## src/rtl/pipeline_controller.sv

```systemverilog
// Hazard, stall and flush sequencer for a five-stage pipeline: register enables/flushes,
// PC update control, EX operand forwarding, memory handshakes, dmem watchdog and stall counter.
module pipeline_controller #(
    parameter int unsigned DataSize    = 64,
    parameter int unsigned DmemTimeout = 255
) (
    input  logic                i_clock,
    input  logic                i_reset_n,
    input  logic [4:0]          i_id_rs1,
    input  logic [4:0]          i_id_rs2,
    input  logic                i_id_uses_rs1,
    input  logic                i_id_uses_rs2,
    input  logic [4:0]          i_ex_rs1,
    input  logic [4:0]          i_ex_rs2,
    input  logic [4:0]          i_ex_rd,
    input  logic                i_ex_reg_we,
    input  logic                i_ex_mem_read,
    input  logic [4:0]          i_mem_rd,
    input  logic                i_mem_reg_we,
    input  logic [4:0]          i_wb_rd,
    input  logic                i_wb_reg_we,
    input  logic                i_branch_taken,
    input  logic                i_trap,
    output logic                o_imem_req,
    input  logic                i_imem_ack,
    input  logic                i_dmem_access,
    output logic                o_dmem_req,
    input  logic                i_dmem_ack,
    output logic                o_pc_en,
    output logic [1:0]          o_pc_src,
    output logic                o_if_id_en,
    output logic                o_id_ex_en,
    output logic                o_ex_mem_en,
    output logic                o_mem_wb_en,
    output logic                o_if_id_flush,
    output logic                o_id_ex_flush,
    output logic                o_ex_mem_flush,
    output logic                o_mem_wb_flush,
    output logic [1:0]          o_forward_a,
    output logic [1:0]          o_forward_b,
    output logic                o_dmem_timeout,
    output logic [DataSize-1:0] o_stall_count
);

    localparam int unsigned WdW = $clog2(DmemTimeout + 1);

    localparam logic [1:0] PcSeq    = 2'b00;
    localparam logic [1:0] PcBranch = 2'b01;
    localparam logic [1:0] PcTrap   = 2'b10;

    typedef enum logic [1:0] {StRun, StImemWait, StDmemWait, StTrapFlush} state_e;

    state_e              r_state, w_state_next;
    logic [WdW-1:0]      r_wdog, w_wdog_next, w_wdog_inc;
    logic [DataSize-1:0] r_stall_count;
    logic                w_load_use;

    // The load-use check keys on ex_mem_read alone; ex_reg_we is not needed here.
    logic w_unused;
    assign w_unused = i_ex_reg_we;

    // EX/MEM beats MEM/WB; x0 is never forwarded.
    function automatic logic [1:0] fwd_sel(input logic [4:0] rs);
        if (i_mem_reg_we && (i_mem_rd != 5'd0) && (i_mem_rd == rs)) return 2'b10;
        if (i_wb_reg_we && (i_wb_rd != 5'd0) && (i_wb_rd == rs))    return 2'b01;
        return 2'b00;
    endfunction

    assign w_load_use = i_ex_mem_read && (i_ex_rd != 5'd0) &&
                        ((i_id_uses_rs1 && (i_id_rs1 == i_ex_rd)) ||
                         (i_id_uses_rs2 && (i_id_rs2 == i_ex_rd)));

    assign w_wdog_inc = r_wdog + 1'b1;

    // Next-state and all control outputs; reset forces the idle/bubble values asynchronously.
    always_comb begin
        w_state_next   = r_state;
        w_wdog_next    = r_wdog;
        o_imem_req     = 1'b0;
        o_dmem_req     = 1'b0;
        o_pc_en        = 1'b1;
        o_pc_src       = PcSeq;
        o_if_id_en     = 1'b1;
        o_id_ex_en     = 1'b1;
        o_ex_mem_en    = 1'b1;
        o_mem_wb_en    = 1'b1;
        o_if_id_flush  = 1'b0;
        o_id_ex_flush  = 1'b0;
        o_ex_mem_flush = 1'b0;
        o_mem_wb_flush = 1'b0;
        o_dmem_timeout = 1'b0;
        o_forward_a    = fwd_sel(i_ex_rs1);
        o_forward_b    = fwd_sel(i_ex_rs2);

        unique case (r_state)
            StRun: begin
                o_imem_req = 1'b1;
                if (i_trap) begin
                    // Hold PC for the vector load next cycle; kill the trapping
                    // instruction and anything younger entering EX/MEM.
                    o_pc_en        = 1'b0;
                    o_pc_src       = PcTrap;
                    o_if_id_en     = 1'b0;
                    o_id_ex_en     = 1'b0;
                    o_ex_mem_flush = 1'b1;
                    o_mem_wb_flush = 1'b1;
                    w_state_next   = StTrapFlush;
                end else if (i_dmem_access && !i_dmem_ack) begin
                    // Freeze IF..EX/MEM; a coincident branch stays in ID/EX and re-asserts.
                    o_dmem_req     = 1'b1;
                    o_pc_en        = 1'b0;
                    o_if_id_en     = 1'b0;
                    o_id_ex_en     = 1'b0;
                    o_ex_mem_en    = 1'b0;
                    o_mem_wb_flush = 1'b1;
                    w_state_next   = StDmemWait;
                end else begin
                    o_dmem_req = i_dmem_access;
                    if (i_branch_taken) begin
                        // Branch flushes IF/ID, so a load-use hazard there is moot.
                        o_pc_src      = PcBranch;
                        o_if_id_flush = 1'b1;
                        o_id_ex_flush = 1'b1;
                    end else if (w_load_use) begin
                        o_pc_en       = 1'b0;
                        o_if_id_en    = 1'b0;
                        o_id_ex_flush = 1'b1;
                    end else if (!i_imem_ack) begin
                        o_pc_en       = 1'b0;
                        o_if_id_flush = 1'b1;
                        w_state_next  = StImemWait;
                    end
                end
            end
            StImemWait: begin
                o_imem_req = 1'b1;
                if (i_imem_ack) begin
                    w_state_next = StRun;
                end else begin
                    o_pc_en       = 1'b0;
                    o_if_id_flush = 1'b1;
                end
            end
            StDmemWait: begin
                o_dmem_req  = 1'b1;
                o_pc_en     = 1'b0;
                o_if_id_en  = 1'b0;
                o_id_ex_en  = 1'b0;
                o_ex_mem_en = 1'b0;
                if (i_dmem_ack) begin
                    w_wdog_next  = '0;
                    w_state_next = StRun;
                end else if (w_wdog_inc == WdW'(DmemTimeout)) begin
                    o_mem_wb_flush = 1'b1;
                    o_dmem_timeout = 1'b1;
                    w_wdog_next    = '0;
                    w_state_next   = StTrapFlush;
                end else begin
                    o_mem_wb_flush = 1'b1;
                    w_wdog_next    = w_wdog_inc;
                end
            end
            StTrapFlush: begin
                // MEM/WB is also flushed: after a timeout EX/MEM still holds the dead access.
                o_pc_en        = 1'b1;
                o_pc_src       = PcTrap;
                o_if_id_flush  = 1'b1;
                o_id_ex_flush  = 1'b1;
                o_ex_mem_flush = 1'b1;
                o_mem_wb_flush = 1'b1;
                w_state_next   = StRun;
            end
            default: w_state_next = StRun;
        endcase

        if (!i_reset_n) begin
            w_state_next   = StRun;
            w_wdog_next    = '0;
            o_imem_req     = 1'b0;
            o_dmem_req     = 1'b0;
            o_pc_en        = 1'b0;
            o_pc_src       = PcSeq;
            o_if_id_en     = 1'b0;
            o_id_ex_en     = 1'b0;
            o_ex_mem_en    = 1'b0;
            o_mem_wb_en    = 1'b0;
            o_if_id_flush  = 1'b1;
            o_id_ex_flush  = 1'b1;
            o_ex_mem_flush = 1'b1;
            o_mem_wb_flush = 1'b1;
            o_dmem_timeout = 1'b0;
            o_forward_a    = 2'b00;
            o_forward_b    = 2'b00;
        end
    end

    // State and watchdog registers.
    always_ff @(posedge i_clock or negedge i_reset_n) begin
        if (!i_reset_n) begin
            r_state <= StRun;
            r_wdog  <= '0;
        end else begin
            r_state <= w_state_next;
            r_wdog  <= w_wdog_next;
        end
    end

    // Saturating count of cycles in which the PC did not advance.
    always_ff @(posedge i_clock or negedge i_reset_n) begin
        if (!i_reset_n) begin
            r_stall_count <= '0;
        end else if (!o_pc_en && (r_stall_count != '1)) begin
            r_stall_count <= r_stall_count + 1'b1;
        end
    end

    assign o_stall_count = r_stall_count;

endmodule

```

## config.mk

```make
export PLATFORM = ihp-sg13g2
export DESIGN_NAME = pipeline_controller
export DESIGN_NICKNAME = d
export VERILOG_FILES = /design/src/rtl/pipeline_controller.sv
export SDC_FILE = /design/constraint.sdc
export NUM_CORES = 1
export LEC_CHECK = 0
export BUFFER_PORTS_ARGS = -buffer_cell sg13g2_buf_4
export CAP_MARGIN = 5
export CORE_MARGIN = 24
export CORE_UTILIZATION = 49
export CTS_CLUSTER_SIZE = 6
export DETAILED_ROUTE_END_ITERATION = 6
export GPL_TIMING_DRIVEN = 0
export PLACE_DENSITY_LB_ADDON = 0.1
export SYNTH_ARGS = -nofsm -noshare
export SYNTH_HDL_FRONTEND = slang
export SYNTH_SLANG_ARGS = --single-unit
```

## constraint.sdc

```tcl
create_clock -name i_clock -period 2.1 [get_ports i_clock]
set_input_delay 0.63 -clock i_clock [delete_from_list [all_inputs] [get_ports i_clock]]
set_output_delay 0.63 -clock i_clock [all_outputs]
set_load 0.05 [all_outputs]
```

## ihp-sg13g2_excerpts/config.mk

```make
# Excerpt of ihp-sg13g2/config.mk
# A value set with ?= is a default, which the design's own settings replace.
export DONT_USE_CELLS += \
sg13g2_lgcp_1 \
sg13g2_sighold \
sg13g2_slgcp_1 \
sg13g2_dfrbp_2
export IO_PLACER_V ?= Metal2
export IO_PLACER_H ?= Metal3
export MIN_ROUTING_LAYER    ?= Metal2
export MAX_ROUTING_LAYER    ?= Metal5
```

## ihp-sg13g2_excerpts/tech.lef

```lef
# Excerpt of ihp-sg13g2/lef/sg13g2_tech.lef
LAYER Metal2
  TYPE ROUTING ;
  DIRECTION VERTICAL ;
  PITCH 0.48 ;
  WIDTH 0.20 ;
END Metal2
LAYER Metal3
  TYPE ROUTING ;
  DIRECTION HORIZONTAL ;
  PITCH 0.42 ;
  WIDTH 0.20 ;
END Metal3
LAYER Metal4
  TYPE ROUTING ;
  DIRECTION VERTICAL ;
  PITCH 0.48 ;
  WIDTH 0.20 ;
END Metal4
LAYER Metal5
  TYPE ROUTING ;
  DIRECTION HORIZONTAL ;
  PITCH 0.42 ;
  WIDTH 0.20 ;
END Metal5
# Excerpt of ihp-sg13g2/lef/sg13g2_stdcell.lef
SITE CoreSite
  CLASS CORE ;
  SIZE 0.48 BY 3.78 ;
END CoreSite
```

## ihp-sg13g2_excerpts/setRC.tcl

```tcl
# Excerpt of ihp-sg13g2/setRC.tcl
# kohm/um and pF/um, for estimates until the routed wires are extracted.
set_layer_rc -layer Metal2 -resistance 2.53519E-03 -capacitance 1.69121E-04
set_layer_rc -layer Metal3 -resistance 1.54329E-03 -capacitance 1.82832E-04
set_layer_rc -layer Metal4 -resistance 6.31424E-04 -capacitance 1.66454E-04
set_layer_rc -layer Metal5 -resistance 6.84051E-04 -capacitance 8.57431E-05
set_wire_rc -signal -resistance 2.07259E-03 -capacitance 1.73072E-04
set_wire_rc -clock -resistance 2.48603E-03 -capacitance 1.44812E-04
```

## ihp-sg13g2_excerpts/cells.lib

```liberty
/* Excerpt of the cell library that the flow read, with its values unchanged. Cells: for some kinds
   of gate, the type with the most instances after synthesis of the first run. Some cells of the
   worst setup path after layout of the first run are included. Some of that path's arcs have their
   delay table, with only the index points near the path's slews and loads. Of an arc's conditions,
   only those that set its delay on the path are kept. The other tables are samples, cut to their
   first index points. Everything else is left out. */
/* ihp-sg13g2/lib/sg13g2_stdcell_typ_1p20V_25C.lib */
library (sg13g2_stdcell_typ_1p20V_25C) {
  delay_model : table_lookup;
  capacitive_load_unit (1,pf);
  leakage_power_unit : "1pW";
  time_unit : "1ns";
  voltage_unit : "1V";
  nom_temperature : 25;
  nom_voltage : 1.2;
  operating_conditions (sg13g2_stdcell_typ_1p20V_25C) {
    process : 1;
    temperature : 25;
    voltage : 1.2;
  }
  power_lut_template (POWER_7x7ds1) {
    variable_1 : input_transition_time;
    variable_2 : total_output_net_capacitance;
  }
  lu_table_template (TIMING_DELAY_7x7ds1) {
    variable_1 : input_net_transition;
    variable_2 : total_output_net_capacitance;
  }
  power_lut_template (passive_POWER_7x1ds1) {
    variable_1 : input_transition_time;
  }
  cell (sg13g2_and2_1) {
    area : 9.072;
    cell_leakage_power : 137.61;
    pin (X) {
      direction : "output";
      function : "(A*B)";
      timing () {
        related_pin : "B";
        timing_sense : positive_unate;
        timing_type : combinational;
        cell_fall (TIMING_DELAY_7x7ds1) {
          index_1 ("0.0186, 0.0966");
          index_2 ("0.001, 0.0234");
          values ( \
            "0.0614448, 0.117965", \
            "0.0973659, 0.155017" \
          );
        }
      }
    }
    pin (A) {
      direction : "input";
      capacitance : 0.00254256;
    }
    pin (B) {
      direction : "input";
      capacitance : 0.00253612;
    }
  }
  cell (sg13g2_buf_1) {
    area : 7.2576;
    pin (X) {
      direction : "output";
      function : "A";
      timing () {
        related_pin : "A";
        timing_sense : positive_unate;
        timing_type : combinational;
        cell_fall (TIMING_DELAY_7x7ds1) {
          index_1 ("0.0186, 0.0966");
          index_2 ("0.001, 0.0234");
          values ( \
            "0.0526983, 0.107891", \
            "0.0854813, 0.142136" \
          );
        }
      }
    }
    pin (A) {
      direction : "input";
      capacitance : 0.00226339;
    }
  }
  cell (sg13g2_dfrbpq_1) {
    area : 48.9888;
    cell_leakage_power : 510.516;
    pin (Q) {
      direction : "output";
      function : "IQ";
    }
    pin (CLK) {
      direction : "input";
      capacitance : 0.00276968;
      internal_power () {
        rise_power (passive_POWER_7x1ds1) {
          index_1 ("0.0186, 0.0966");
          values ( \
            "0.0110468, 0.0106605" \
          );
        }
      }
    }
    pin (D) {
      direction : "input";
      capacitance : 0.00141962;
    }
    pin (RESET_B) {
      direction : "input";
      capacitance : 0.00508666;
    }
    ff (IQ,IQN) {
      clear : "RESET_B'";
      clocked_on : "CLK";
      next_state : "D";
    }
  }
  cell (sg13g2_nand4_1) {
    area : 10.8864;
    cell_leakage_power : 91.5718;
    pin (Y) {
      direction : "output";
      function : "!(A*B*C*D)";
    }
    pin (A) {
      direction : "input";
      capacitance : 0.00287103;
    }
    pin (B) {
      direction : "input";
      capacitance : 0.00301034;
    }
    pin (C) {
      direction : "input";
      capacitance : 0.00302907;
    }
    pin (D) {
      direction : "input";
      capacitance : 0.00299934;
    }
  }
  cell (sg13g2_o21ai_1) {
    area : 9.072;
    pin (Y) {
      direction : "output";
      function : "!((A1+A2)*B1)";
      timing () {
        related_pin : "A2";
        timing_sense : negative_unate;
        timing_type : combinational;
        cell_fall (TIMING_DELAY_7x7ds1) {
          index_1 ("0.0966, 0.174");
          index_2 ("0.001, 0.0234");
          values ( \
            "0.0625656, 0.168741", \
            "0.0752713, 0.197652" \
          );
        }
      }
    }
    pin (A1) {
      direction : "input";
      capacitance : 0.00337155;
    }
    pin (A2) {
      direction : "input";
      capacitance : 0.0033406;
    }
    pin (B1) {
      direction : "input";
      capacitance : 0.00320963;
    }
  }
  cell (sg13g2_xnor2_1) {
    area : 14.5152;
    cell_leakage_power : 194.767;
    pin (Y) {
      direction : "output";
      function : "!(A^B)";
      internal_power () {
        related_pin : "B";
        rise_power (POWER_7x7ds1) {
          index_1 ("0.0186, 0.0966");
          index_2 ("0.001, 0.0234");
          values ( \
            "0.00795466, 0.0079216", \
            "0.00761747, 0.00777512" \
          );
        }
      }
    }
    pin (A) {
      direction : "input";
      capacitance : 0.00562179;
    }
    pin (B) {
      direction : "input";
      capacitance : 0.00508831;
    }
  }
  cell (sg13g2_xor2_1) {
    area : 14.5152;
    pin (X) {
      direction : "output";
      function : "(A^B)";
      timing () {
        related_pin : "A";
        timing_sense : positive_unate;
        timing_type : combinational;
        when : "!B";
        cell_fall (TIMING_DELAY_7x7ds1) {
          index_1 ("0.0186, 0.0966, 0.174");
          index_2 ("0.001, 0.0234");
          values ( \
            "0.0876569, 0.14919", \
            "0.116582, 0.179129", \
            "0.136023, 0.200303" \
          );
        }
      }
    }
    pin (A) {
      direction : "input";
      capacitance : 0.00574527;
    }
    pin (B) {
      direction : "input";
      capacitance : 0.00513561;
    }
  }
}
```

# The excerpt's cells in the synthesized netlist of the first run
# synth_cells_by_type
cell_type,count,total_area_um2
dfrbpq_1,74,3625.2
xnor2_1,73,1059.6
nand4_1,49,533.4
and2_1,29,263.1
xor2_1,24,348.4
o21ai_1,11,99.8
buf_1,10,72.6
other types (26),188,2057.4
all cells,458,8059.5

# Slew, load and delay along the final worst setup path of the first run
# With extracted wires. A load is pins plus wire; the timer also models wire resistance, so a delay can differ from the table's value at that load.
# layout_path_start
kind,input-to-output
input_arrival_ns,0.6300
# layout_arcs
cell_type,pins,edges,wire_delay_in_ns,input_slew_ns,output_load_pF,arc_delay_ns,t_out_ns
buf_16,A to X,fall to fall,0.0004,0.0009,0.0206,0.0582,0.6886
xor2_1,A to X,fall to fall,0.0002,0.0192,0.0063,0.1024,0.7912
nor4_2,A to Y,fall to rise,0.0000,0.0556,0.0064,0.1558,0.9470
a22oi_1,A2 to Y,rise to fall,0.0001,0.1179,0.0068,0.1117,1.0587
buf_1,A to X,fall to fall,0.0001,0.0784,0.0110,0.1030,1.1618
nor3_1,B to Y,fall to rise,0.0001,0.0440,0.0080,0.1420,1.3039
o21ai_1,A2 to Y,rise to fall,0.0001,0.1414,0.0039,0.0847,1.3887
and2_1,B to X,fall to fall,0.0000,0.0562,0.0054,0.0899,1.4786
buf_4,A to X,fall to fall,0.0001,0.0280,0.0523,0.1020,1.5806
# layout_capture
t_arrival_ns,1.5814
t_required_ns,1.4700
setup_slack_ns,-0.1114

==> run_results.csv, run 1 <==
group,metric,value,unit
power_and_ir_drop,p_leak,398,nW
min_path,whs_path_depth,1,
timing,fin_crit_sh,105,%
logic_synthesis,synth_seq_cells,74,
worst_setup_path,crit_required,1.47,ns
timing,slew_viol_final,0,
global_routing,grt_usage,8.19,%
clocking,cts-htree-levels,4,
clocking,hold_buffers,0,
worst_setup_path,endpoint_kind,"output port",
clocking,clock_path_buffers,2,
timing,skew,0.00646,ns
clocking,cts_buffers,17,
global_routing,grt_pass1_wl,28700,um
place,dp.final_hpwl,15000,um
min_path,hold_start,"o_stall_count[58]",
global_routing,grt_max_degree,17,
outcome,status,"finished, violations left",
drt,drt_pass1_iterations,4,
worst_setup_path,r2r-start,"o_stall_count[43]",
logic_synthesis,ys_seq_area_share,45.0,%
timing,hold_violations,0,
logic_synthesis,synth_cell_types,33,
layout,area_delta_synth_final,38.7,%
place,routabilityCongestion,0.551,
floorplanning,rows,33,
logic_synthesis,syn_area,8060,um^2
drt,remaining_drc_errors,0,
drt,wl_per_cell,28.8,um
power_and_ir_drop,power.density,333,nW/um^2
timing,tightestPinTransition,0.253,ns
logic_synthesis,synthCells,458,
place,pre_cts_ws,-0.960,ns
worst_setup_path,critPathArrivalTime,1.58,ns
min_path,hold_end,"o_stall_count[58]",
floorplanning,start_util,50.4,%
drt,wl,18900,um
global_routing,antenna_found_initial,0,
logic_synthesis,ys.flop_type,"dfrbpq_1",
place,dp_cells,616,
timing,period_needed,2.21,ns
timing,rsz0062_at_grt,"true",
job,cap_violations,0,
floorplanning,ios,130,
outcome,failed_checks,"max-fanout violations, negative setup slack",
global_routing,grt.overflow.total,0,
worst_setup_path,critPathMaxFanout,3,
worst_setup_path,r2r_slack,0.25,ns
worst_setup_path,rr_worst_depth,10,
power_and_ir_drop,finalPower,3.72,mW
layout,drive_above_1_share,28.5,%
clocking,clk_pin_slew,0.03,ns
worst_setup_path,cp-start-kind,"input port",
worst_setup_path,path_class,"in2out",
timing,setup_viol,5,
global_routing,grt_pass1_vias,4138,
layout,antenna_cells,0,
timing,finalWorstSetupSlack,-0.111,ns
drt,vias,4031,
drt,ant_nets,0,
layout,instances_no_fill,657,
place,port-buffer-count,128,
timing,drv_fanout,1,
floorplanning,die_area,31100,um^2
floorplanning,die-width,176,um
worst_setup_path,startpoint,"i_ex_rd[2]",
layout,final_core_util,69.9,%
floorplanning,core,16000,um^2
clocking,clock_sinks,74,
timing,fmax,0.452,GHz
clocking,cts_tree,"built",
power_and_ir_drop,irDropWorstVdd,3610,uV
logic_synthesis,synth_nets,506,
floorplanning,num_tap_cells,0,
logic_synthesis,yosys_warnings,1,
floorplanning,chipHeight,176,um
min_path,worst_hold_path_type,"reg2reg",
clocking,clock-root-buffer,"buf_4",
worst_setup_path,timing.rr.end,"o_stall_count[31]",
drt,vias_per_cell,6.14,
drt,drt-initial-drc-count,211,
logic_synthesis,syn_area_per_cell,17.6,um^2
timing,slew_headroom,89.9,%
layout,nets,701,
clocking,insertion_delay,0.33,ns
-- worst max-delay path: stages --
cell and delay [ns]:
buf_16 0.06, xor2_1 0.10, nor4_2 0.16, a22oi_1 0.11, buf_1 0.10, nor3_1 0.14, o21ai_1 0.08, and2_1 0.09
buf_4 0.10
-- stage by stage --
stage	hold WS, ns	cell area [um^2]	setup TNS, ns
after floorplan	0.291	8080	-0.236
after global placement	0.286	9940	-23.65
after detailed placement	0.287	10200	-39.73
after CTS	0.296	11000	-0.459
after global routing	0.310	11200	-0.706
final	0.292	11200	-0.345
-- registers in the layout, summed over array words and instances, names as in the netlist --
register / flops
o_stall_count: 64
r_wdog: 8
r_state: 2
-- report_power, final --
part / total (mW) / internal [mW] / switching, mW
Sequential: 2.08 / 2.02 / 0.0588
Clock: 0.951 / 0.581 / 0.370
Combinational: 0.698 / 0.307 / 0.391
Total: 3.72 / 2.90 / 0.819
-- cell usage in the layout, fill, tap and decap left out, types with 2 or more instances in the layout --
master,Yosys,layout
nor3_1,5,4
a21o_1,6,6
buf_16,5,15
and4_1,16,16
and4_2,2,2
nor2_1,21,20
and2_1,29,29
and3_1,7,7
nor2_2,2,3
inv_1,11,16
nor2b_1,4,3
dfrbpq_1,74,74
buf_4,0,119
nand4_1,49,49
a21oi_1,6,6
buf_8,3,25
buf_2,10,11
nand3_1,41,41
or2_1,2,2
nand2b_1,7,7
or4_1,3,3
nand2_1,18,18
nor4_1,9,4
buf_1,10,51
nor4_2,2,7
a22oi_1,3,3
xor2_1,24,24
xnor2_1,73,73
o21ai_1,11,11
-- layout make-up --
cell class / instances / area, um^2
Fill cell: 742 / 4810
Clock buffer: 17 / 392
Buffer: 27 / 528
Clock inverter: 6 / 32.7
Sequential cell: 74 / 3630
Timing Repair Buffer: 177 / 2550
Inverter: 11 / 72.6
Multi-Input combinational cell: 345 / 3980
-- worst max-delay path by stage --
stage,end,slack [ns],cells past startpoint
final,o_if_id_en,-0.11,9
after detailed placement,o_pc_en,-0.96,14
after CTS,o_pc_en,-0.14,12
after global placement,o_pc_en,-0.85,10
after global routing,o_pc_en,-0.18,10
after floorplan,o_pc_en,-0.23,8
-- synthesized netlist by cell type (all sizes together) (11+ instances only) --
cell | number | area (um^2)
inv | 11 | 59.9
nand4 | 49 | 533
o21ai | 11 | 99.8
xnor2 | 73 | 1060
xor2 | 24 | 348
nor4 | 11 | 142
nand3 | 41 | 372
nor2 | 23 | 174
and4 | 18 | 265
nand2 | 19 | 142
dfrbpq | 74 | 3630
and2 | 29 | 263
buf | 28 | 461
-- routing by layer --
layer   part of all wire [%]  vias up  routed length, um  global-route usage (%)
Metal5                 0.074        -                 14                       0
Metal4                   3.8        2                717                   0.131
Metal3                    44      102               8420                    13.1
Metal2                    52     1851               9790                    20.3
Metal1                     -     2076                  -                       -
-- what timing repair did --
item                       in CTS  in global routing
pin swaps                       8                 19
resized for setup              34                 17
setup endpoints to repair      76                  6
hold endpoints to repair        0                  0
setup buffers                  12                 10
-- kinds of logic (layout without fill, tap and decap cells) --
family          after synthesis  in the layout  share of synthesized area [%]
simple gates                220            220                           27.4
xor+xnor                     97             97                           17.5
flops                        74             74                           45.0
buf+inv                      39            238                           6.46
compound gates               27             27                           3.44
mux                           1              1                          0.225
(Power assumes the default switching activity.)
==> inputs of run 2 (changes only) <==
--- a/config.mk
+++ b/config.mk
@@ -13,6 +13,7 @@
 export DETAILED_ROUTE_END_ITERATION = 6
 export GPL_TIMING_DRIVEN = 0
 export PLACE_DENSITY_LB_ADDON = 0.1
+export SETUP_SLACK_MARGIN = 0.1
 export SYNTH_ARGS = -nofsm -noshare
 export SYNTH_HDL_FRONTEND = slang
 export SYNTH_SLANG_ARGS = --single-unit
==> run_results.csv, run 2 (same netlist as run 1, synthesis figures left out) <==
group,metric,value,unit
outcome,status,"finished, violations left",
outcome,failed_checks,"max-fanout violations, negative setup slack",
drt,vias_per_cell,6.17,
timing,tightestPinTransition,0.252,ns
power_and_ir_drop,clkPwrFrac,25.6,%
global_routing,grt_util_metal4,0,%
power_and_ir_drop,finalPower,3.80,mW
worst_setup_path,crit_top_cell,"buf_16",
drt,wl,19800,um
min_path,hold_end,"o_stall_count[18]",
timing,fin_crit_sh,110,%
worst_setup_path,cp-start-kind,"input port",
floorplanning,die_area,31100,um^2
timing,rsz0062_at_grt,"true",
floorplanning,rows,33,
place,routabilityCongestion,0.551,
min_path,hold_start,"o_stall_count[18]",
worst_setup_path,r2r_slack,0.23,ns
power_and_ir_drop,switching_share,22.4,%
clocking,clock_sinks,74,
clocking,clock_path_buffers,2,
place,port-buffer-count,128,
global_routing,gr-usage-metal3,12.7,%
timing,setup_viol,5,
floorplanning,core,16000,um^2
drt,wl_per_cell,29.4,um
worst_setup_path,worstPathCellList,"buf_16, xor2_1, nor4_2, a22oi_1, o21ai_1, buf_2, buf_8, buf_16, buf_16, buf_16, inv_8, buf_16",
floorplanning,start_util,50.4,%
power_and_ir_drop,p_leak,390,nW
layout,largest_register_ff_count,64,
timing,finalSetupTns,-0.642,ns
clocking,cts-htree-levels,4,
drt,vias,4156,
worst_setup_path,rr_worst_depth,19,
place,dp.final_hpwl,15300,um
clocking,clock-root-buffer,"buf_4",
power_and_ir_drop,internal_power,2.95,mW
floorplanning,num_tap_cells,0,
power_and_ir_drop,seq_power_share,54.7,%
worst_setup_path,timing.rr.end,"r_wdog[5]",
worst_setup_path,path_class,"in2out",
min_path,whs_path_depth,1,
drt,drt-initial-drc-count,184,
global_routing,gr-usage-metal2,23.4,%
clocking,insertion_delay,0.34,ns
worst_setup_path,endpoint_kind,"output port",
timing,drv_fanout,1,
min_path,worst_hold_path_type,"reg2reg",
worst_setup_path,critPathMaxFanout,3,
global_routing,grt.overflow.total,0,
clocking,clk_pin_slew,0.03,ns
timing,hold_violations,0,
place,dpl_cell_area,10200,um^2
floorplanning,ios,130,
worst_setup_path,crit_required,1.47,ns
drt,drt_pass1_iterations,4,
timing,slew_headroom,90.0,%
global_routing,grt_max_degree,17,
worst_setup_path,slowest_stage,"nor4_2",
timing,finalWorstSetupSlack,-0.207,ns
global_routing,grt_usage,8.71,%
timing,fmax,0.434,GHz
global_routing,antenna_found_initial,0,
power_and_ir_drop,power_switching,0.852,mW
power_and_ir_drop,p_comb_share,19.7,%
layout,drive_above_1_share,30.7,%
worst_setup_path,critPathArrivalTime,1.68,ns
global_routing,grt_pass1_vias,4210,
worst_setup_path,r2r-start,"r_state[1]",
clocking,cts_buffers,17,
layout,final_cell_mix,"buf_4 (113), dfrbpq_1 (74), xnor2_1 (73)",
clocking,hold_buffers,0,
timing,skew,0.00578,ns
layout,final_common_cell,"buf_4",
global_routing,grt.busiest_layer,"Metal2",
floorplanning,die-width,176,um
layout,nets,718,
worst_setup_path,max_stage_delay,0.15,ns
layout,fin_area,11500,um^2
timing,period_needed,2.31,ns
global_routing,grt_pass1_wl,30300,um
job,cap_violations,0,
floorplanning,chipHeight,176,um
drt,ant_nets,0,
layout,area_delta_synth_final,42.2,%
timing,slew_viol_final,0,
power_and_ir_drop,power.density,331,nW/um^2
layout,antenna_cells,0,
clocking,cts_tree,"built",
drt,remaining_drc_errors,0,
power_and_ir_drop,irDropWorstVdd,7820,uV
## run 2: cell types whose count changed in the layout (fill, tap and decap cells not counted), moves of 2 or more
cell      before  now
buf_8         25   37
buf_2         11   20
buf_4        119  113
buf_1         51   54
a21o_1         6    4
a21o_2         0    2
nand2b_1       7    5
nand2b_2       0    2
## run 2: routing by layer
layer | routed length, um | vias to the layer above
Metal1 | - | 2115
Metal2 | 10900 | 1933
Metal3 | 8360 | 106
Metal4 | 486 | 2
Metal5 | 2 | -
## run 2: critical path, delay by kind of cell
family / cells / cell delay (ns)
AO/OA/AOI/OAI: 2 / 0.24
XOR/XNOR: 1 / 0.11
buffers and inverters: 8 / 0.53
AND/OR/NAND/NOR: 1 / 0.15
## run 2: final cells by class
class	instances	area (um^2)
flip-flops and latches	74	3630
clock buffers	17	392
repair buffers	193	2800
inverters	11	72.6
fillers	708	4530
clock inverters	6	32.7
multi-input cells	345	4010
plain buffers	28	530
## run 2: power by group through the flow
stage          combinational (mW)  sequential, mW  clock (mW)
2_1_floorplan               0.262            2.19           0
3_3_place_gp                0.613            2.09           0
3_5_place_dp                0.639            2.10           0
4_1_cts                     0.727            2.08       0.986
5_1_grt                     0.797            2.09        1.05
6_report                    0.748            2.08       0.973
## run 2: worst max path at each step
stage / start / to / slack (ns) / cells after the start
after floorplan: i_reset_n / o_pc_en / -0.04 / 8
after global placement: i_reset_n / o_pc_en / -0.70 / 10
after detailed placement: i_reset_n / o_pc_en / -0.99 / 14
after CTS: i_ex_rd[2] / o_pc_en / -0.22 / 12
after global routing: i_ex_rd[2] / o_pc_en / -0.28 / 12
final: i_ex_rd[2] / o_pc_en / -0.21 / 12
## run 2: repair_timing
item | 4_1_cts | 5_1_grt
setup buffers | 29 | 7
gates resized for setup | 48 | 21
pin swaps | 14 | 17
hold endpoints to repair | 0 | 0
endpoints found under the setup margin | 64 | 44
## run 2: stage by stage
stage | hold slack (ns) | setup slack, ns | util (%) | instances
global placement | 0.286 | -0.704 | 62.4 | 586
finish | 0.293 | -0.207 | 71.7 | 674
detailed placement | 0.289 | -0.987 | 63.8 | 616
floorplan | 0.291 | -0.0352 | - | 458
global route | 0.315 | -0.283 | 71.7 | 674
CTS | 0.299 | -0.217 | 70.5 | 667
==> inputs of run 3 (changes only) <==
--- a/config.mk
+++ b/config.mk
@@ -8,12 +8,13 @@
 export BUFFER_PORTS_ARGS = -buffer_cell sg13g2_buf_4
 export CAP_MARGIN = 5
 export CORE_MARGIN = 24
-export CORE_UTILIZATION = 49
+export CORE_UTILIZATION = 54
 export CTS_CLUSTER_SIZE = 6
 export DETAILED_ROUTE_END_ITERATION = 6
 export GPL_TIMING_DRIVEN = 0
 export PLACE_DENSITY_LB_ADDON = 0.1
 export SETUP_SLACK_MARGIN = 0.1
+export SLEW_MARGIN = 15
 export SYNTH_ARGS = -nofsm -noshare
 export SYNTH_HDL_FRONTEND = slang
 export SYNTH_SLANG_ARGS = --single-unit
==> constraint.sdc (replaced) <==
create_clock -name i_clock -period 2.3 [get_ports i_clock]
set_input_delay 0.69 -clock i_clock [delete_from_list [all_inputs] [get_ports i_clock]]
set_output_delay 0.69 -clock i_clock [all_outputs]
set_load 0.05 [all_outputs]
==> run_results.csv, run 3 (same netlist as run 1, synthesis figures left out) <==
group,metric,value,unit
power_and_ir_drop,seq_power_share,53.5,%
worst_setup_path,r2r_slack,-0.60,ns
timing,hold_ws,0.294,ns
worst_setup_path,cp_top_family,"buffers and inverters",
timing,period_needed,3.18,ns
floorplanning,num_tap_cells,0,
drt,vias,4690,
power_and_ir_drop,power_switching,0.817,mW
timing,setup_viol,8,
outcome,failed_checks,"max-fanout violations, negative setup slack",
global_routing,grt_max_degree,17,
worst_setup_path,max_stage_delay,0.12,ns
floorplanning,core,14300,um^2
layout,antenna_cells,0,
min_path,worst_hold_path_type,"reg2reg",
timing,finalSetupTns,-2.17,ns
drt,ant_nets,0,
floorplanning,rows,31,
worst_setup_path,path_class,"in2reg",
clocking,insertion_delay,0.33,ns
global_routing,grt_pass1_vias,4560,
worst_setup_path,slowest_stage,"a22oi_1",
timing,slew_viol_final,0,
layout,nets,768,
global_routing,grt.overflow.total,0,
power_and_ir_drop,irDropWorstVdd,4390,uV
global_routing,grt_pass1_wl,32300,um
clocking,clock-root-buffer,"buf_4",
timing,rsz0062_at_grt,"true",
drt,remaining_drc_errors,0,
job,cap_violations,0,
drt,wl_per_cell,32.3,um
timing,hold_violations,0,
clocking,cts-htree-levels,4,
floorplanning,die_area,29000,um^2
power_and_ir_drop,internal_power,2.72,mW
timing,fmax,0.315,GHz
worst_setup_path,path_buf_inv,31,
power_and_ir_drop,switching_share,23.1,%
drt,drt-initial-drc-count,414,
layout,final_common_cell,"buf_4",
drt,drt_pass1_iterations,4,
global_routing,grt_usage,9.95,%
timing,skew,0.00542,ns
timing,tightestPinTransition,0.295,ns
floorplanning,start_util,56.4,%
clocking,clock_path_buffers,2,
power_and_ir_drop,p_leak,277,nW
outcome,status,"finished, violations left",
layout,drive_above_1_share,29.1,%
power_and_ir_drop,clkPwrFrac,25.0,%
place,routabilityCongestion,0.550,
clocking,clk_pin_slew,0.04,ns
floorplanning,chipHeight,170,um
global_routing,antenna_found_initial,0,
power_and_ir_drop,power.density,295,nW/um^2
layout,final_core_util,84.1,%
worst_setup_path,crit_required,2.51,ns
power_and_ir_drop,p_comb_share,21.5,%
layout,final_cell_mix,"buf_4 (107), buf_1 (103), dfrbpq_1 (74)",
timing,fin_crit_sh,138,%
worst_setup_path,endpoint_kind,"flip-flop",
clocking,clock_sinks,74,
timing,slew_headroom,88.2,%
worst_setup_path,crit_top_cell,"buf_1",
drt,vias_per_cell,6.48,
drt,wl,23400,um
worst_setup_path,cp-start-kind,"input port",
timing,drv_fanout,1,
timing,finalWorstSetupSlack,-0.877,ns
worst_setup_path,critPathArrivalTime,3.39,ns
layout,largest_register_ff_count,64,
floorplanning,ios,130,
floorplanning,die-width,170,um
worst_setup_path,critPathMaxFanout,2,
layout,area_delta_synth_final,49.0,%
place,dp.final_hpwl,15200,um
clocking,cts_buffers,17,
place,port-buffer-count,128,
clocking,cts_tree,"built",
run 3: changes by cell type in the layout (fill, tap and decap cells not counted), sizes merged:
cell	before	now
buf	238	288
run 3: stage by stage:
step / area [um^2] / setup WS (ns) / std cells / power, mW
global placement: 9970 / -0.610 / 586 / 2.47
finish: 12000 / -0.877 / 724 / 3.54
CTS: 11600 / -0.286 / 711 / 3.47
global route: 12000 / -0.950 / 724 / 3.66
floorplan: 8120 / 0.0448 / 458 / 2.24
detailed placement: 10200 / -0.961 / 616 / 2.50
run 3: worst paths after layout:
kind | startpoint | end | depth (start not counted)
worst max-delay path | i_reset_n | r_state[0] | 35
worst min-delay path | o_stall_count[55] | o_stall_count[55] | 1
worst max register to register | r_state[1] | r_state[0] | 33
worst min register to register | o_stall_count[55] | o_stall_count[55] | 1
max in group asynchronous | i_reset_n | o_stall_count[29] | 7
min in group asynchronous | i_reset_n | o_stall_count[33] | 3
run 3: power groups by stage:
stage / Clock, mW / Combinational [mW] / Sequential, mW
after CTS: 0.890 / 0.683 / 1.90
after detailed placement: 0 / 0.581 / 1.91
after global placement: 0 / 0.559 / 1.91
after global routing: 0.949 / 0.801 / 1.91
final: 0.884 / 0.763 / 1.90
after floorplan: 0 / 0.238 / 2.00
run 3: area by class of cell:
class / count / area, um^2
Multi-Input combinational cell: 345 / 4020
Sequential cell: 74 / 3630
Timing Repair Buffer: 243 / 3310
Fill cell: 455 / 2280
Buffer: 28 / 552
Clock buffer: 17 / 392
Inverter: 11 / 79.8
Clock inverter: 6 / 32.7
run 3: metal layers:
layer | share of wire (%) | GRT usage, % | wire [um]
Metal2 | 50 | 25.4 | 11600
Metal4 | 8.7 | 1.01 | 2040
Metal5 | 0.051 | 0 | 12
Metal3 | 41 | 14.7 | 9680
run 3: timing repair:
item                                    CTS  global route
endpoints found under the setup margin   50            15
resized for setup                        42            46
setup buffers                            73            13
hold buffers                              0             0
pin swaps                                13            14
